Note: the PDK is modified. The flow below ran on IHP SG13G2 with a modified .lib file, in which the cells' delays, pin capacitances and power were randomly rescaled. The results are therefore not those of the original IHP SG13G2. The other PDK files (.lef, .gds, wire RC) are unchanged.

<file path="src/rtl/val2_shift_pkg.sv">
// Shared constants for the val2 shift sequencer: shift-type codes,
// FSM state encodings and the per-cycle step limit of the fast build.
package val2_shift_pkg;

   localparam logic [1:0] SH_LSL = 2'b00;
   localparam logic [1:0] SH_LSR = 2'b01;
   localparam logic [1:0] SH_ASR = 2'b10;
   localparam logic [1:0] SH_ROR = 2'b11;

   typedef enum logic [1:0] {
      ST_IDLE  = 2'b00,
      ST_SHIFT = 2'b01,
      ST_DONE  = 2'b10
   } state_e;

   // Largest number of bit positions moved in one SHIFT cycle (fast build).
   localparam int MAX_STEP = 4;
   // Width of the step amount bus (holds 0..MAX_STEP).
   localparam int STEP_W   = 3;

endpackage

</file>
<file path="src/rtl/val2_shift_step.sv">
// Combinational single-step shifter: applies op to value by step bit
// positions (step is 1..MAX_STEP in use). LSL/LSR fill with zero, ASR
// replicates the sign bit, ROR wraps low bits into the top.
import val2_shift_pkg::*;

module val2_shift_step #(
   parameter int WIDTH = 32
) (
   input  logic [WIDTH-1:0]  value_i,
   input  logic [1:0]        op_i,
   input  logic [STEP_W-1:0] step_i,
   output logic [WIDTH-1:0]  value_o
);

   logic signed [WIDTH-1:0] value_s;

   assign value_s = value_i;

   // Select the shifted value for the requested operation.
   always_comb begin
      value_o = value_i;
      case (op_i)
         SH_LSL:  value_o = value_i << step_i;
         SH_LSR:  value_o = value_i >> step_i;
         SH_ASR:  value_o = $unsigned(value_s >>> step_i);
         SH_ROR:  value_o = (value_i >> step_i) | (value_i << (WIDTH - int'(step_i)));
         default: value_o = value_i;
      endcase
   end

endmodule

</file>
<file path="src/rtl/val2_shift_sequencer.sv">
// Iterative val2 generator for the EXE stage. A request is decoded on
// accept into a working value, a shift op and a remaining count; the
// SHIFT state then walks the value toward the result and DONE holds it
// until the consumer takes it.
// Build option: VAL2_FAST_SHIFT_EN -- when defined, each SHIFT cycle
// moves up to MAX_STEP bits instead of one; results are identical.
import val2_shift_pkg::*;

module val2_shift_sequencer #(
   parameter int WIDTH = 32,
   parameter int CNT_W = 6
) (
   input  logic             clk,
   input  logic             rst,
   input  logic             in_valid,
   output logic             in_ready,
   input  logic [31:0]      rm,
   input  logic [11:0]      shift_operand,
   input  logic             imm,
   input  logic             load_store,
   input  logic             flush,
   output logic             out_valid,
   input  logic             out_ready,
   output logic [WIDTH-1:0] val2,
   output logic             busy
);

   state_e              state_q, state_d;
   logic [CNT_W-1:0]    count_q, count_d;
   logic [WIDTH-1:0]    value_q, value_d;
   logic [1:0]          op_q, op_d;
   logic [STEP_W-1:0]   step;
   logic [WIDTH-1:0]    step_val;

`ifdef VAL2_FAST_SHIFT_EN
   // Move min(count, MAX_STEP) bits this cycle.
   always_comb begin
      step = (count_q >= CNT_W'(MAX_STEP)) ? STEP_W'(MAX_STEP) : count_q[STEP_W-1:0];
   end
`else
   // Move exactly one bit per SHIFT cycle.
   always_comb begin
      step = STEP_W'(1);
   end
`endif

   val2_shift_step #(
      .WIDTH (WIDTH)
   ) u_step (
      .value_i (value_q),
      .op_i    (op_q),
      .step_i  (step),
      .value_o (step_val)
   );

   // Next-state, decode-on-accept and per-cycle shift update.
   always_comb begin
      state_d = state_q;
      count_d = count_q;
      value_d = value_q;
      op_d    = op_q;
      case (state_q)
         ST_IDLE: begin
            if (in_valid) begin
               if (load_store) begin
                  value_d = WIDTH'(shift_operand);
                  op_d    = SH_LSL;
                  count_d = '0;
               end else if (imm) begin
                  value_d = WIDTH'(shift_operand[7:0]);
                  op_d    = SH_ROR;
                  count_d = CNT_W'({shift_operand[11:8], 1'b0});
               end else begin
                  value_d = rm;
                  op_d    = shift_operand[6:5];
                  count_d = CNT_W'(shift_operand[11:7]);
               end
               // A zero amount means no shift for every op, so skip SHIFT.
               state_d = (count_d == '0) ? ST_DONE : ST_SHIFT;
            end
         end
         ST_SHIFT: begin
            value_d = step_val;
            count_d = count_q - CNT_W'(step);
            if (count_d == '0) begin
               state_d = ST_DONE;
            end
         end
         ST_DONE: begin
            if (out_ready) begin
               state_d = ST_IDLE;
            end
         end
         default: begin
            state_d = ST_IDLE;
            count_d = '0;
         end
      endcase
      // Abort wins over everything, including a same-cycle accept.
      if (flush) begin
         state_d = ST_IDLE;
         count_d = '0;
      end
   end

   // Control registers with synchronous reset.
   always_ff @(posedge clk) begin
      if (rst) begin
         state_q <= ST_IDLE;
         count_q <= '0;
      end else begin
         state_q <= state_d;
         count_q <= count_d;
      end
   end

   // Datapath registers; val2 is masked outside DONE so they need no reset.
   always_ff @(posedge clk) begin
      value_q <= value_d;
      op_q    <= op_d;
   end

   assign in_ready  = (state_q == ST_IDLE);
   assign out_valid = (state_q == ST_DONE);
   assign busy      = (state_q != ST_IDLE);
   assign val2      = out_valid ? value_q : '0;

endmodule

</file>
<file path="config.mk">
export PLATFORM = ihp-sg13g2
export DESIGN_NAME = val2_shift_sequencer
export DESIGN_NICKNAME = d
export VERILOG_FILES = /design/src/rtl/val2_shift_pkg.sv /design/src/rtl/val2_shift_step.sv /design/src/rtl/val2_shift_sequencer.sv
export SDC_FILE = /design/constraint.sdc
export NUM_CORES = 1
export LEC_CHECK = 0
export BUFFER_PORTS_ARGS = -buffer_cell sg13g2_buf_2
export CAP_MARGIN = 20
export CORE_UTILIZATION = 54
export CTS_CLUSTER_SIZE = 6
export DETAILED_ROUTE_END_ITERATION = 16
export LIB_FILES = /design/modified/sg13g2_stdcell_typ_1p20V_25C.lib
export PLACE_DENSITY_LB_ADDON = 0.08
export SLEW_MARGIN = 20
export SYNTH_ARGS = -nofsm -noshare
export SYNTH_HDL_FRONTEND = slang
export SYNTH_SLANG_ARGS = --single-unit
</file>
<file path="constraint.sdc">
create_clock -name clk -period 1.2 [get_ports clk]
set_input_delay 0 -clock clk [delete_from_list [all_inputs] [get_ports clk]]
set_output_delay 0 -clock clk [all_outputs]
set_load 0.01 [all_outputs]
</file>
<file path="ihp-sg13g2_excerpts/config.mk">
# Excerpt of ihp-sg13g2/config.mk
# A value set with ?= is a default, which the design's own settings replace.
export DONT_USE_CELLS += \
sg13g2_lgcp_1 \
sg13g2_sighold \
sg13g2_slgcp_1 \
sg13g2_dfrbp_2
export CORE_MARGIN ?= 17.5
export PLACE_DENSITY ?= 0.65
export MIN_ROUTING_LAYER    ?= Metal2
export MAX_ROUTING_LAYER    ?= Metal5
</file>
<file path="ihp-sg13g2_excerpts/tech.lef">
# Excerpt of ihp-sg13g2/lef/sg13g2_tech.lef
LAYER Metal2
  TYPE ROUTING ;
  DIRECTION VERTICAL ;
  PITCH 0.48 ;
  WIDTH 0.20 ;
END Metal2
LAYER Metal3
  TYPE ROUTING ;
  DIRECTION HORIZONTAL ;
  PITCH 0.42 ;
  WIDTH 0.20 ;
END Metal3
LAYER Metal4
  TYPE ROUTING ;
  DIRECTION VERTICAL ;
  PITCH 0.48 ;
  WIDTH 0.20 ;
END Metal4
LAYER Metal5
  TYPE ROUTING ;
  DIRECTION HORIZONTAL ;
  PITCH 0.42 ;
  WIDTH 0.20 ;
END Metal5
# Excerpt of ihp-sg13g2/lef/sg13g2_stdcell.lef
SITE CoreSite
  CLASS CORE ;
  SIZE 0.48 BY 3.78 ;
END CoreSite
</file>
<file path="ihp-sg13g2_excerpts/setRC.tcl">
# Excerpt of ihp-sg13g2/setRC.tcl
# Resistance in kohm and capacitance in pF, per um of wire. Final timing uses extracted values instead.
set_layer_rc -layer Metal2 -resistance 2.53519E-03 -capacitance 1.69121E-04
set_layer_rc -layer Metal3 -resistance 1.54329E-03 -capacitance 1.82832E-04
set_layer_rc -layer Metal4 -resistance 6.31424E-04 -capacitance 1.66454E-04
set_layer_rc -layer Metal5 -resistance 6.84051E-04 -capacitance 8.57431E-05
set_wire_rc -signal -resistance 2.07259E-03 -capacitance 1.73072E-04
set_wire_rc -clock -resistance 2.48603E-03 -capacitance 1.44812E-04
</file>
<file path="ihp-sg13g2_excerpts/modified/cells.lib">
/* Modified .lib (not the original IHP SG13G2 values) */
/* Excerpt of the modified library that the flow read. Cells: for some kinds of gate, the type with
   the most instances after synthesis (run 1). Some cells of the worst setup path after synthesis
   (run 1) are included. Delay tables are given for some arcs of that path, cut to the rows and
   columns near its slews and loads. Where several tables fit an arc's edges, the slowest sets its
   delay; tables that set no delay on this path are left out. Further tables are examples, with
   their first few index points only. Other cells, attributes and tables are omitted. */
/* /design/modified/sg13g2_stdcell_typ_1p20V_25C.lib (modified) */
library (sg13g2_stdcell_typ_1p20V_25C) {
  delay_model : table_lookup;
  capacitive_load_unit (1,pf);
  leakage_power_unit : "1pW";
  time_unit : "1ns";
  voltage_unit : "1V";
  nom_voltage : 1.2;
  power_lut_template (POWER_7x7ds1) {
    variable_1 : input_transition_time;
    variable_2 : total_output_net_capacitance;
  }
  lu_table_template (TIMING_DELAY_7x7ds1) {
    variable_1 : input_net_transition;
    variable_2 : total_output_net_capacitance;
  }
  power_lut_template (passive_POWER_7x1ds1) {
    variable_1 : input_transition_time;
  }
  cell (sg13g2_a21oi_1) {
    area : 9.072;
    cell_leakage_power : 217.506;
    pin (Y) {
      direction : "output";
      function : "!((A1*A2)+B1)";
      max_capacitance : 0.3;
      timing () {
        related_pin : "A2";
        timing_sense : negative_unate;
        timing_type : combinational;
        cell_fall (TIMING_DELAY_7x7ds1) {
          index_1 ("0.0966, 0.174");
          index_2 ("0.001, 0.0234");
          values ( \
            "0.0928323, 0.224746", \
            "0.117064, 0.266141" \
          );
        }
      }
    }
    pin (A1) {
      direction : "input";
      capacitance : 0.00418935;
    }
    pin (A2) {
      direction : "input";
      capacitance : 0.00423879;
    }
    pin (B1) {
      direction : "input";
      capacitance : 0.00400082;
    }
  }
  cell (sg13g2_a221oi_1) {
    area : 14.5152;
    pin (Y) {
      direction : "output";
      function : "!((A1*A2)+(B1*B2)+C1)";
      max_capacitance : 0.3;
      timing () {
        related_pin : "B1";
        timing_sense : negative_unate;
        timing_type : combinational;
        when : "(A1 * !A2 * B2 * !C1)";
        cell_rise (TIMING_DELAY_7x7ds1) {
          index_1 ("0.0186, 0.0966, 0.174");
          index_2 ("0.001, 0.0234, 0.039");
          values ( \
            "0.122158, 0.379177, 0.555247", \
            "0.156294, 0.417216, 0.594051", \
            "0.18123, 0.450454, 0.627732" \
          );
        }
      }
    }
    pin (A1) {
      direction : "input";
      capacitance : 0.0041235;
    }
    pin (A2) {
      direction : "input";
      capacitance : 0.00417343;
    }
    pin (B1) {
      direction : "input";
      capacitance : 0.0040651;
    }
    pin (B2) {
      direction : "input";
      capacitance : 0.00419862;
    }
    pin (C1) {
      direction : "input";
      capacitance : 0.0039697;
    }
  }
  cell (sg13g2_and2_1) {
    area : 9.072;
    cell_leakage_power : 167.884;
    pin (X) {
      direction : "output";
      function : "(A*B)";
      max_capacitance : 0.3;
      timing () {
        related_pin : "A";
        timing_sense : positive_unate;
        timing_type : combinational;
        cell_rise (TIMING_DELAY_7x7ds1) {
          index_1 ("0.0186, 0.0966, 0.174");
          index_2 ("0.001, 0.0234");
          values ( \
            "0.0590048, 0.120223", \
            "0.0876536, 0.149738", \
            "0.106454, 0.169274" \
          );
        }
      }
      internal_power () {
        related_pin : "B";
        rise_power (POWER_7x7ds1) {
          index_1 ("0.0186, 0.0966");
          index_2 ("0.001, 0.0234");
          values ( \
            "0.0104891, 0.0110293", \
            "0.0101582, 0.0106418" \
          );
        }
      }
    }
    pin (A) {
      direction : "input";
      capacitance : 0.00320363;
    }
    pin (B) {
      direction : "input";
      capacitance : 0.00319551;
    }
  }
  cell (sg13g2_buf_1) {
    area : 7.2576;
    cell_leakage_power : 133.484;
    pin (X) {
      direction : "output";
      function : "A";
      max_capacitance : 0.3;
    }
    pin (A) {
      direction : "input";
      capacitance : 0.00224076;
    }
  }
  cell (sg13g2_buf_8) {
    area : 23.5872;
    pin (X) {
      direction : "output";
      function : "A";
      max_capacitance : 2.4;
      timing () {
        related_pin : "A";
        timing_sense : positive_unate;
        timing_type : combinational;
        cell_rise (TIMING_DELAY_7x7ds1) {
          index_1 ("0.0966, 0.174, 0.3294, 0.6408");
          index_2 ("0.001, 0.1872");
          values ( \
            "0.0833739, 0.149249", \
            "0.105266, 0.172888", \
            "0.136921, 0.208515", \
            "0.180567, 0.260666" \
          );
        }
      }
    }
    pin (A) {
      direction : "input";
      capacitance : 0.00848012;
    }
  }
  cell (sg13g2_dfrbpq_1) {
    area : 48.9888;
    cell_leakage_power : 724.933;
    pin (Q) {
      direction : "output";
      function : "IQ";
      max_capacitance : 0.3;
      timing () {
        related_pin : "CLK";
        timing_sense : non_unate;
        timing_type : rising_edge;
        cell_fall (TIMING_DELAY_7x7ds1) {
          index_1 ("0.0186, 0.0966");
          index_2 ("0.001, 0.0234");
          values ( \
            "0.129599, 0.175659", \
            "0.161191, 0.207357" \
          );
        }
      }
    }
    pin (CLK) {
      direction : "input";
      capacitance : 0.0034898;
      internal_power () {
        rise_power (passive_POWER_7x1ds1) {
          index_1 ("0.0186, 0.0966, 0.174");
          values ( \
            "0.0141399, 0.0136454, 0.0136792" \
          );
        }
      }
    }
    pin (D) {
      direction : "input";
      capacitance : 0.00178872;
    }
    pin (RESET_B) {
      direction : "input";
      capacitance : 0.00640919;
    }
    ff (IQ,IQN) {
      clear : "RESET_B'";
      clocked_on : "CLK";
      next_state : "D";
    }
  }
  cell (sg13g2_inv_1) {
    area : 5.4432;
    cell_leakage_power : 86.3144;
    pin (Y) {
      direction : "output";
      function : "!(A)";
      max_capacitance : 0.3;
      timing () {
        related_pin : "A";
        timing_sense : negative_unate;
        timing_type : combinational;
        cell_rise (TIMING_DELAY_7x7ds1) {
          index_1 ("0.0186, 0.0966");
          index_2 ("0.001, 0.0234");
          values ( \
            "0.0302301, 0.124798", \
            "0.0585551, 0.187247" \
          );
        }
      }
    }
    pin (A) {
      direction : "input";
      capacitance : 0.0040431;
    }
  }
  cell (sg13g2_mux2_1) {
    area : 18.144;
    cell_leakage_power : 364.582;
    pin (X) {
      direction : "output";
      function : "(!S*A0)+(S*A1)";
      max_capacitance : 0.3;
      timing () {
        related_pin : "S";
        timing_sense : negative_unate;
        timing_type : combinational;
        when : "(A0 * !A1)";
        cell_fall (TIMING_DELAY_7x7ds1) {
          index_1 ("0.0186, 0.0966");
          index_2 ("0.001, 0.0234, 0.039");
          values ( \
            "0.173259, 0.255855, 0.301014", \
            "0.21499, 0.297496, 0.342807" \
          );
        }
      }
      internal_power () {
        related_pin : "S";
        rise_power (POWER_7x7ds1) {
          index_1 ("0.0186, 0.0966, 0.174");
          index_2 ("0.001, 0.0234");
          values ( \
            "0.011346, 0.0118217", \
            "0.0112318, 0.0116834", \
            "0.0111928, 0.0115559" \
          );
        }
      }
    }
    pin (A0) {
      direction : "input";
      capacitance : 0.00347569;
    }
    pin (A1) {
      direction : "input";
      capacitance : 0.00360576;
    }
    pin (S) {
      direction : "input";
      capacitance : 0.00631289;
    }
  }
  cell (sg13g2_nand2_1) {
    area : 7.2576;
    cell_leakage_power : 122.681;
    pin (Y) {
      direction : "output";
      function : "!(A*B)";
      max_capacitance : 0.3;
      timing () {
        related_pin : "A";
        timing_sense : negative_unate;
        timing_type : combinational;
        cell_rise (TIMING_DELAY_7x7ds1) {
          index_1 ("0.0186, 0.0966");
          index_2 ("0.001, 0.0234");
          values ( \
            "0.0199918, 0.0764371", \
            "0.0384609, 0.113971" \
          );
        }
      }
    }
    pin (A) {
      direction : "input";
      capacitance : 0.00277049;
    }
    pin (B) {
      direction : "input";
      capacitance : 0.002859;
    }
  }
  cell (sg13g2_nor2_1) {
    area : 7.2576;
    cell_leakage_power : 118.581;
    pin (Y) {
      direction : "output";
      function : "!(A+B)";
      max_capacitance : 0.3;
    }
    pin (A) {
      direction : "input";
      capacitance : 0.00349678;
    }
    pin (B) {
      direction : "input";
      capacitance : 0.00335692;
    }
  }
  cell (sg13g2_nor2_2) {
    area : 10.8864;
    pin (Y) {
      direction : "output";
      function : "!(A+B)";
      max_capacitance : 0.3;
      timing () {
        related_pin : "A";
        timing_sense : negative_unate;
        timing_type : combinational;
        cell_rise (TIMING_DELAY_7x7ds1) {
          index_1 ("0.0186, 0.0966");
          index_2 ("0.0234, 0.039");
          values ( \
            "0.118947, 0.169747", \
            "0.153326, 0.205017" \
          );
        }
      }
    }
    pin (A) {
      direction : "input";
      capacitance : 0.00667382;
    }
    pin (B) {
      direction : "input";
      capacitance : 0.00644497;
    }
  }
  cell (sg13g2_o21ai_1) {
    area : 9.072;
    cell_leakage_power : 149.435;
    pin (Y) {
      direction : "output";
      function : "!((A1+A2)*B1)";
      max_capacitance : 0.3;
      timing () {
        related_pin : "A1";
        timing_sense : negative_unate;
        timing_type : combinational;
        cell_rise (TIMING_DELAY_7x7ds1) {
          index_1 ("0.0186, 0.0966");
          index_2 ("0.001, 0.0234, 0.039");
          values ( \
            "0.0588205, 0.196792, 0.291266", \
            "0.0839065, 0.225308, 0.320031" \
          );
        }
      }
    }
    pin (A1) {
      direction : "input";
      capacitance : 0.00441673;
    }
    pin (A2) {
      direction : "input";
      capacitance : 0.00437619;
    }
    pin (B1) {
      direction : "input";
      capacitance : 0.00420462;
    }
  }
  cell (sg13g2_or2_1) {
    area : 9.072;
    cell_leakage_power : 175.789;
    pin (X) {
      direction : "output";
      function : "(A+B)";
      max_capacitance : 0.3;
      timing () {
        related_pin : "A";
        timing_sense : positive_unate;
        timing_type : combinational;
        cell_rise (TIMING_DELAY_7x7ds1) {
          index_1 ("0.0186, 0.0966");
          index_2 ("0.001, 0.0234");
          values ( \
            "0.071022, 0.15415", \
            "0.117848, 0.201635" \
          );
        }
      }
    }
    pin (A) {
      direction : "input";
      capacitance : 0.00259219;
    }
    pin (B) {
      direction : "input";
      capacitance : 0.00241198;
    }
  }
  cell (sg13g2_tiehi) {
    area : 7.2576;
    cell_leakage_power : 101.035;
    pin (L_HI) {
      direction : "output";
      function : "1";
    }
  }
}
</file>
(results with the modified .lib)
The excerpt's cells in the synthesized netlist (run 1).
Instances and area: dfrbpq_1 (count 42, area 2057.5 µm²); mux2_1 (count 41, area 743.9 µm²); and2_1 (count 36, area 326.6 µm²); nor2_1 (count 36, area 261.3 µm²); a21oi_1 (count 32, area 290.3 µm²); o21ai_1 (count 19, area 172.4 µm²); buf_1 (count 14, area 101.6 µm²); inv_1 (count 9, area 49.0 µm²); buf_8 (count 5, area 117.9 µm²); a221oi_1 (count 5, area 72.6 µm²); or2_1 (count 5, area 45.4 µm²); nand2_1 (count 5, area 36.3 µm²); nor2_2 (count 3, area 32.7 µm²); tiehi (count 1, area 7.3 µm²); other types (13) (count 64, area 695.6 µm²); total (count 317, area 5010.2 µm²).

Slew, load and delay along the worst setup path after synthesis (run 1). No wires, ideal clock.

Kind: reg-to-reg. Clock arrival at the launching flip-flop: 0.0000 ns.

Arc by arc: dfrbpq_1 (arc CLK -> Q, transitions rise -> fall, input slew 0.0000 ns, load capacitance 0.0170 pF, arc delay 0.1549 ns); nor2_2 (arc A -> Y, transitions fall -> rise, input slew 0.0507 ns, load capacitance 0.0386 pF, arc delay 0.1830 ns); buf_8 (arc A -> X, transitions rise -> rise, input slew 0.1968 ns, load capacitance 0.0637 pF, arc delay 0.1329 ns); mux2_1 (arc S -> X, transitions rise -> fall, input slew 0.0458 ns, load capacitance 0.0041 pF, arc delay 0.1992 ns); a221oi_1 (arc B1 -> Y, transitions fall -> rise, input slew 0.0484 ns, load capacitance 0.0043 pF, arc delay 0.1733 ns); a21oi_1 (arc A2 -> Y, transitions rise -> fall, input slew 0.1600 ns, load capacitance 0.0018 pF, arc delay 0.1179 ns).

Arrival time: 0.9612 ns. Required time: 1.0854 ns. Setup slack: 0.1242 ns.

(results with the modified .lib)
==> flow_summary.yaml, run 1 <==
yosys:
  yosysSeqAreaShare_pct: 41.07
  synth_comb_area_leader: "simple AND/OR/NAND/NOR gates"
  synth_largest_type_area_fraction_pct: 41.07
  dominantRegCellSynth: "dfrbpq_1"
  synth.ff_latch_count: 42
  syn_area_um2: 5011
  post_synthesis_share_of_cell_area_spent_on_xor_and_xnor_gates_pct: 0
  fraction_of_the_mapped_netlist_area_in_compound_gates_pct: 17.18
  synth_area_per_cell_um2: 15.81
  synthMuxAreaShare_pct: 14.85
  synth_simple_gate_area_share_pct: 19.81
  synth_cells: 317
  netlist-cell-type-count: 27
  cell_type_with_the_largest_total_area_after_synthesis: "dfrbpq_1"
  synth_most_common_cell: "dfrbpq_1"
  netlist_top_cells_count: "42 x dfrbpq_1, 41 x mux2_1, 36 x and2_1, 36 x nor2_1, 32 x a21oi_1"
  synth_area_leaders: "dfrbpq_1 41%, mux2_1 15%, and2_1 6.5%"
  yosysWarningCount: 1
die:
  n_tap_cell: 0
  die_x_um: 131.3
  dieHeight_um: 131.3
  die_area_um2: 17250
  area_of_the_placeable_core_um2: 9072
  placement_rows: 25
  initial_standard_cell_utilization_of_the_core_pct: 55.24
  ioPinCount: 86
detailed_routing:
  routed-wl-metal3_mm: 4.564
  drc: 0
  wl_per_cell_um: 22.60
  drtAntennaViolNets: 0
  route.metal4.wl_um: 221
  via_per_inst: 5.539
  route.final.wire_length_mm: 10.69
  dr.pass1.iters: 4
  drtIter0Drc: 154
  sum_of_routed_wire_segments_on_metal2_mm: 5.902
  vias: 2620
critical_path:
  crit_chain: "nand2b_2 -> and2_1 -> buf_1 -> a22oi_1 -> a21oi_1"
  timing.critical_path.slowest_stage_cell: "dfrbpq_1"
  timing.rr.end: "value_q[29]$_DFFE_PP_"
  worstSetupPathDepth: 5
  delay_heaviest_family_cp: "simple AND/OR/NAND/NOR gates"
  cp_slowest_stage_delay_ns: 0.20
  cp-start-kind: "flip-flop"
  crit_type: "flip-flop to flip-flop"
  setup.worst_path.end_class: "flip-flop"
  ff2ff_setup_slack_ns: 0.1
  rr_startpoint: "state_q[1]$_SDFFE_PP0P_"
  critPathRequiredTime_ns: 1.29
  critical_path.max_fanout: 7
  arrival_time_of_the_worst_setup_path_ns: 1.19
  ff_to_ff_path_depth: 5
  critical_path_buf_inv_count: 1
finish:
  areaGrowthSynthToFinish_pct: 27.34
  instances_no_fill: 473
  final.fill_count: 471
  layout-drive-gt1-share_pct: 26.00
  layout.nets: 520
  n_antenna_cell: 0
timing:
  min_period_over_period_pct: 91.87
  setup_slack_ns: 0.09754
  worst_slew_margin_rel_pct: 88.56
  finalSetupTns_ns: 0
  rsz0062_at_grt: "false"
  slew_violations: 0
  finalSetupViolCount: 0
  drv_fanout: 0
  timing.fmax_mhz: 907.1
  timing.final.hold_violations: 0
  layout_min_cycle_time_ns: 1.102
  clock-skew-final_ns: 0.005145
  worstMarginPinSlew_ns: 0.2870
placement:
  hpwl_mm: 8.618
  gp_routability_congestion: 0.5287
  numPortBuffers: 85
  post-place-cells: 457
  dp_slack_ns: 0.1125
power:
  p_total_mw: 4.382
  p_leak_nw: 325.8
  power.ir.vdd_worst_mv: 6.105
  cellPowerDensity_nw_per_um2: 686.7
worst_hold_path:
  hold_path_class: "input port to flip-flop"
  min_path_cells: 3
  min_to: "state_q[0]$_SDFFE_PP0P_"
  hold_path_startpoint: "out_ready"
clocking:
  cts_tree: "built"
  worstSkewPairLatency_ns: 0.21
  ctsHoldBuffers: 0
  clock_tree.htree_level_count: 3
  clockBufferDepth: 2
  cts_num_sinks: 42
  cts_root_buf: "buf_4"
  clkTransAtPathRegs_ns: 0.05
  cts_inserted_buffers: 9
global_routing:
  initial_antenna_violation_count: 0
  grt-ovfl-total: 0
  maximum_number_of_pins_on_one_net_before_global_route_repair: 9
  global_route_wire_length_before_repair_mm: 16.57
  first_global_vias: 2657
  groute.usage.overall_pct: 8.514
status:
  result_of_the_run: "finished clean"
flow_run:
  max-cap-violations: 0
[metrics by stage]
step	hold WS, ns	instance area [µm²]	utilization, %
floorplan	0.1357	5309	-
finish	0.01117	6381	70.34
CTS	0.006438	6372	70.24
global placement	0.2171	6151	67.80
global route	0.006458	6381	70.34
detailed placement	0.2272	6151	67.80
[sequential cells by signal, indices dropped and copies added, names as in the netlist]
signal,flops
op_q,2
value_q,32
state_q,2
count_q,6
[tightest hold or removal path, cell delays in order]
cell      delay (ns)
buf_2           0.06
nand2_1         0.03
a221oi_1        0.09
[repair_timing]
action,CTS,global route
setup buffers,0,1
pin swaps,0,0
setup endpoints to repair,6,18
gates resized for setup,1,1
[cell usage in the layout, fill, tap and decap left out, types with 9 or more instances in the layout]
cell type,count
buf_4,19
mux2_1,41
dfrbpq_1,42
buf_1,24
a22oi_1,30
tiehi,42
buf_2,96
and2_1,36
o21ai_1,19
inv_1,9
a21oi_1,32
nor2_1,36
[area by class of cell]
type / instances / area, µm² / share of cell area [%]
timing repair buffer: 126 / 1150 / 18.03
tie: 42 / 304.8 / 4.777
clock buffer: 15 / 217.7 / 3.412
sequential: 42 / 2058 / 32.24
inverter: 9 / 48.99 / 0.7677
multi-input combinational: 239 / 2602 / 40.77
[metal layers]
layer   part of all wire, %  global-route usage, %
Metal2                   55                  22.82
Metal3                   43                  12.56
Metal4                  2.1                      0
Metal5                    0                      0
[how the worst max path moves through the flow]
stage                            start                    end  slack (ns)
2_1_floorplan    op_q[1]$_SDFFCE_PP0P_  value_q[10]$_DFFE_PP_        0.12
3_3_place_gp     op_q[1]$_SDFFCE_PP0P_  value_q[11]$_DFFE_PP_        0.12
3_5_place_dp     op_q[1]$_SDFFCE_PP0P_  value_q[20]$_DFFE_PP_        0.11
4_1_cts        state_q[1]$_SDFFE_PP0P_               val2[28]        0.06
5_1_grt        state_q[1]$_SDFFE_PP0P_  value_q[22]$_DFFE_PP_        0.02
6_report       state_q[1]$_SDFFE_PP0P_  value_q[29]$_DFFE_PP_         0.1
[kinds of logic (layout without fill, tap and decap cells)]
| group | after synthesis | after routing |
|---|---|---|
| mux | 41 | 41 |
| flops | 42 | 42 |
| other cells | 1 | 42 |
| simple gates | 112 | 112 |
| buf+inv | 35 | 150 |
| compound gates | 86 | 86 |
[where the power goes]
group | internal, mW | switching (mW) | total, mW
Clock | 0.465 | 0.383 | 0.848
Combinational | 0.407 | 0.343 | 0.749
Sequential | 2.66 | 0.126 | 2.78
Total | 3.53 | 0.851 | 4.38
Note: power is estimated with default switching activity, not from simulation.
==> inputs of run 2 (changes only) <==
--- a/config.mk
+++ b/config.mk
@@ -7,7 +7,9 @@
 export LEC_CHECK = 0
 export BUFFER_PORTS_ARGS = -buffer_cell sg13g2_buf_2
 export CAP_MARGIN = 20
-export CORE_UTILIZATION = 54
+export CELL_PAD_IN_SITES_DETAIL_PLACEMENT = 1
+export CELL_PAD_IN_SITES_GLOBAL_PLACEMENT = 2
+export CORE_UTILIZATION = 34
 export CTS_CLUSTER_SIZE = 6
 export DETAILED_ROUTE_END_ITERATION = 16
 export LIB_FILES = /design/modified/sg13g2_stdcell_typ_1p20V_25C.lib
(results with the modified .lib)
==> flow_summary.yaml, run 2 (synthesis results as in run 1) <==
status:
  result_of_the_run: "finished clean"
timing:
  clock-skew-final_ns: 0.004871
  drv_fanout: 0
  slew_violations: 0
  timing.final.hold_violations: 0
  finalSetupViolCount: 0
  timing.fmax_mhz: 893.3
  hold_ws_ns: 0.004733
  worst_slew_margin_rel_pct: 88.81
  worstMarginPinSlew_ns: 0.2806
  setup_slack_ns: 0.08052
  layout_min_cycle_time_ns: 1.119
  min_period_over_period_pct: 93.29
detailed_routing:
  route.final.wire_length_mm: 12.43
  drtIter0Drc: 75
  via_per_inst: 5.572
  dr.pass1.iters: 4
  drtAntennaViolNets: 0
  drc: 0
  vias: 2641
  wl_per_cell_um: 26.22
  routed-wl-metal3_mm: 5.611
  route.metal4.wl_um: 145
  sum_of_routed_wire_segments_on_metal2_mm: 6.671
flow_run:
  max-cap-violations: 0
clocking:
  worstSkewPairLatency_ns: 0.21
  clkTransAtPathRegs_ns: 0.05
  cts_root_buf: "buf_4"
  cts_tree: "built"
  cts_inserted_buffers: 9
  clockBufferDepth: 2
  cts_num_sinks: 42
  clock_tree.htree_level_count: 3
placement:
  gp_routability_congestion: 0.5147
  placed_cell_area_um2: 6131
  numPortBuffers: 85
  dp_slack_ns: 0.07327
  hpwl_mm: 9.920
die:
  ioPinCount: 86
  placement_rows: 31
  initial_standard_cell_utilization_of_the_core_pct: 35.36
  area_of_the_placeable_core_um2: 14170
  dieHeight_um: 156.4
  n_tap_cell: 0
  die_x_um: 156.4
  die_area_um2: 24460
critical_path:
  crit_type: "flip-flop to flip-flop"
  cp_slowest_stage_delay_ns: 0.24
  crit_chain: "nor2_2 -> buf_8 -> buf_1 -> mux2_1 -> a22oi_1 -> a21oi_1"
  setup.worst_path.end_class: "flip-flop"
  arrival_time_of_the_worst_setup_path_ns: 1.22
  cp-start-kind: "flip-flop"
  ff_to_ff_path_depth: 6
  critPathRequiredTime_ns: 1.30
  timing.critical_path.slowest_stage_cell: "mux2_1"
  critical_path.max_fanout: 8
global_routing:
  groute.usage.overall_pct: 7.060
  global_route_wire_length_before_repair_mm: 19.38
  first_global_vias: 2940
  maximum_number_of_pins_on_one_net_before_global_route_repair: 9
  initial_antenna_violation_count: 0
  grt-ovfl-total: 0
power:
  seq_power_share_pct: 62.6
  switchingPower_mw: 0.9105
  comb_power_share_pct: 17.3
  power.ir.vdd_worst_mv: 8.416
  p_leak_nw: 794.2
  p_clk_share_pct: 20.1
  cellPowerDensity_nw_per_um2: 696.2
  switching_fraction_of_total_power_pct: 20.46
  power.internal_mw: 3.540
finish:
  largest_reg_flops: 32
  n_antenna_cell: 0
  final_common_cell: "buf_2"
  layout.nets: 521
  layout_common_cells: "96 x buf_2, 42 x tiehi, 41 x mux2_1, 41 x dfrbpq_1"
  final.fill_count: 1043
  layout-drive-gt1-share_pct: 25.74
  final_util_pct: 45.11
  finish.instance_area_um2: 6394
  top_register: "value_q"
  areaGrowthSynthToFinish_pct: 27.59
  reg.largest.list: "value_q: 32 flops, count_q: 6 flops"
worst_hold_path:
  hold_path_class: "input port to flip-flop"
  min_path_cells: 4
run 2: cell types whose count changed in the layout (fill, tap and decap cells not counted), sizes merged:
| cell | previous run | this run |
|---|---|---|
| dlygate4sd3 | 0 | 1 |
run 2: final timing paths:
path	slack, ns	startpoint	end
setup / recovery	0.08	op_q[0]$_SDFFCE_PP0P_	value_q[21]$_DFFE_PP_
hold / removal	0.005	rst	state_q[1]$_SDFFE_PP0P_
setup reg to reg	0.08	op_q[0]$_SDFFCE_PP0P_	value_q[21]$_DFFE_PP_
hold reg to reg	0.32	count_q[5]$_SDFFE_PP0P_	count_q[5]$_SDFFE_PP0P_
run 2: area by class of cell:
type / instances / area [µm²] / area share (%)
multi-input combinational: 239 / 2602 / 40.69
clock buffer: 15 / 217.7 / 3.405
timing repair buffer: 127 / 1161 / 18.16
tie: 42 / 304.8 / 4.767
inverter: 9 / 48.99 / 0.7662
sequential: 42 / 2059 / 32.21
run 2: metal layers:
layer / up-vias / global-route usage [%] / part of all wire, %
Metal5: - / 0 / 0
Metal3: 33 / 11.24 / 45
Metal1: 1429 / - / -
Metal2: 1179 / 17.70 / 54
Metal4: 0 / 0 / 1.2
run 2: through the flow:
stage / cells / total power [mW] / setup TNS (ns)
floorplan: 358 / 3.364 / 0
global placement: 457 / 3.568 / 0
detailed placement: 457 / 3.585 / 0
CTS: 473 / 4.474 / 0
global route: 474 / 4.623 / -0.0009730
finish: 474 / 4.451 / 0
run 2: worst max-delay path, delay by kind of cell, from the launching register on:
kind / cells / cell delay [ns]
mux: 1 / 0.24
flops: 1 / 0.18
compound gates: 2 / 0.24
simple gates: 1 / 0.11
buf+inv: 2 / 0.23
run 2: power by group through the flow:
stage / sequential [mW] / combinational, mW / clock [mW]
floorplan: 2.77 / 0.595 / 0
global placement: 2.82 / 0.751 / 0
detailed placement: 2.82 / 0.765 / 0
CTS: 2.79 / 0.772 / 0.913
global route: 2.81 / 0.845 / 0.967
finish: 2.79 / 0.771 / 0.894
run 2: what timing repair did:
| action | 4_1_cts | 5_1_grt |
|---|---|---|
| setup buffers | 0 | 1 |
| setup endpoints to repair | 28 | 50 |
| hold buffers | 1 | 0 |
| endpoints found under the hold margin | 2 | 0 |
| resized for setup | 3 | 6 |
| pin swaps | 0 | 1 |
==> inputs of run 3 (changes only) <==
--- a/config.mk
+++ b/config.mk
@@ -14,6 +14,7 @@
 export DETAILED_ROUTE_END_ITERATION = 16
 export LIB_FILES = /design/modified/sg13g2_stdcell_typ_1p20V_25C.lib
 export PLACE_DENSITY_LB_ADDON = 0.08
+export REMOVE_ABC_BUFFERS = 1
 export SLEW_MARGIN = 20
 export SYNTH_ARGS = -nofsm -noshare
 export SYNTH_HDL_FRONTEND = slang
(results with the modified .lib)
==> flow_summary.yaml, run 3 (synthesis results as in run 1) <==
finish:
  top_register: "value_q"
  final.fill_count: 1024
  layout.nets: 522
  largest_reg_flops: 32
  layout-drive-gt1-share_pct: 28.00
  layout_common_cells: "104 x buf_2, 42 x dfrbpq_1, 42 x tiehi, 41 x mux2_1"
  final_common_cell: "buf_2"
  areaGrowthSynthToFinish_pct: 28.75
  reg.largest.list: "value_q: 32 flops, count_q: 6 flops"
  n_antenna_cell: 0
timing:
  rsz0062_at_grt: "false"
  clock-skew-final_ns: 0.003942
  setup_slack_ns: 0.09799
  worst_slew_margin_rel_pct: 87.81
  min_period_over_period_pct: 91.83
  slew_violations: 0
  drv_fanout: 0
  timing.final.hold_violations: 0
  layout_min_cycle_time_ns: 1.102
  worstMarginPinSlew_ns: 0.3056
  timing.fmax_mhz: 907.4
  finalSetupViolCount: 0
  finalSetupTns_ns: 0
detailed_routing:
  drtAntennaViolNets: 0
  via_per_inst: 5.497
  route.metal4.wl_um: 152
  routed-wl-metal3_mm: 5.411
  drc: 0
  dr.pass1.iters: 4
  wl_per_cell_um: 26.04
  maxUsedRoutingLayer: "Metal4"
  route.final.wire_length_mm: 12.37
  sum_of_routed_wire_segments_on_metal2_mm: 6.802
  vias: 2611
  drtIter0Drc: 117
power:
  cellPowerDensity_nw_per_um2: 686.8
  power.ir.vdd_worst_mv: 8.520
  p_leak_nw: 790.5
die:
  dieHeight_um: 156.4
  die_x_um: 156.4
  placement_rows: 31
  die_area_um2: 24460
  area_of_the_placeable_core_um2: 14170
  ioPinCount: 86
  n_tap_cell: 0
  initial_standard_cell_utilization_of_the_core_pct: 35.36
critical_path:
  cp-start-kind: "flip-flop"
  timing.critical_path.slowest_stage_cell: "mux2_1"
  critical_path.max_fanout: 8
  delay_heaviest_family_cp: "compound AO/OA/AOI/OAI gates"
  arrival_time_of_the_worst_setup_path_ns: 1.20
  crit_chain: "nor2_2 -> buf_8 -> buf_4 -> mux2_1 -> a22oi_1 -> a21oi_1"
  setup.worst_path.end_class: "flip-flop"
  critPathRequiredTime_ns: 1.30
  cp_slowest_stage_delay_ns: 0.22
  crit_type: "flip-flop to flip-flop"
  critical_path_buf_inv_count: 2
worst_hold_path:
  hold_path_class: "input port to flip-flop"
clocking:
  worstSkewPairLatency_ns: 0.21
  cts_num_sinks: 42
  clkTransAtPathRegs_ns: 0.05
  clock_tree.htree_level_count: 3
  cts_tree: "built"
  cts_root_buf: "buf_4"
  clockBufferDepth: 2
  cts_inserted_buffers: 9
status:
  result_of_the_run: "finished clean"
placement:
  hpwl_mm: 9.903
  gp_routability_congestion: 0.5200
  dp_slack_ns: 0.09829
  numPortBuffers: 85
global_routing:
  maximum_number_of_pins_on_one_net_before_global_route_repair: 9
  global_route_wire_length_before_repair_mm: 19.11
  grt-ovfl-total: 0
  groute.usage.overall_pct: 6.908
  first_global_vias: 2867
  initial_antenna_violation_count: 0
flow_run:
  max-cap-violations: 0
[run 3: cell count changes in the layout (fill, tap and decap cells not counted)]
| cell | previous run | this run |
|---|---|---|
| buf_1 | 26 | 16 |
| buf_2 | 96 | 104 |
| buf_4 | 16 | 18 |
| buf_8 | 3 | 5 |
| dfrbpq_1 | 41 | 42 |
| dfrbpq_2 | 1 | 0 |
| dlygate4sd3_1 | 1 | 0 |
[run 3: metal layers]
layer | global-route usage [%] | up-vias
Metal1 | - | 1421
Metal2 | 17.57 | 1155
Metal3 | 10.81 | 35
Metal4 | 0 | 0
Metal5 | 0 | -
[run 3: what timing repair did]
item / CTS / global route
hold endpoints to repair: 0 / 0
setup buffers: 0 / 3
setup endpoints to repair: 25 / 31
hold buffers: 0 / 0
resized for setup: 3 / 6
[run 3: area by class of cell]
cell class                 instances  area, µm²  share of cell area (%)
inverter                           9      48.99                  0.7593
multi-input combinational        239       2602                   40.33
timing repair buffer             128       1221                   18.93
clock buffer                      15      217.7                   3.375
sequential                        42       2058                   31.89
tie                               42      304.8                   4.724
[run 3: per-stage QoR]
stage	power (mW)	utilization [%]	cells	hold slack, ns	instance area [µm²]
global route	4.613	45.52	475	0.003663	6452
detailed placement	3.601	43.61	457	0.2297	6182
floorplan	3.327	-	332	0.1357	5010
global placement	3.585	43.61	457	0.2311	6182
CTS	4.467	45.23	472	0.005356	6410
finish	4.431	45.52	475	0.01081	6452
[run 3: where the power goes]
group,total (mW),switching [mW],internal (mW)
Clock,0.861,0.395,0.465
Combinational,0.785,0.352,0.432
Sequential,2.79,0.127,2.66
Total,4.43,0.874,3.56
[run 3: path summary, 6_finish.rpt]
check | startpoint | to | slack (ns) | cells after the start
max | op_q[0]$_SDFFCE_PP0P_ | value_q[18]$_DFFE_PP_ | 0.1 | 6
min | out_ready | state_q[0]$_SDFFE_PP0P_ | 0.01 | 3
max reg2reg | op_q[0]$_SDFFCE_PP0P_ | value_q[18]$_DFFE_PP_ | 0.1 | 6
min reg2reg | count_q[5]$_SDFFE_PP0P_ | count_q[5]$_SDFFE_PP0P_ | 0.33 | 2
[run 3: worst register-to-register path: cells and delay by family (launching register included)]
| family | cells | stage delay (ns) |
|---|---|---|
| compound gates | 2 | 0.25 |
| mux | 1 | 0.22 |
| buf+inv | 2 | 0.22 |
| flops | 1 | 0.19 |
| simple gates | 1 | 0.12 |
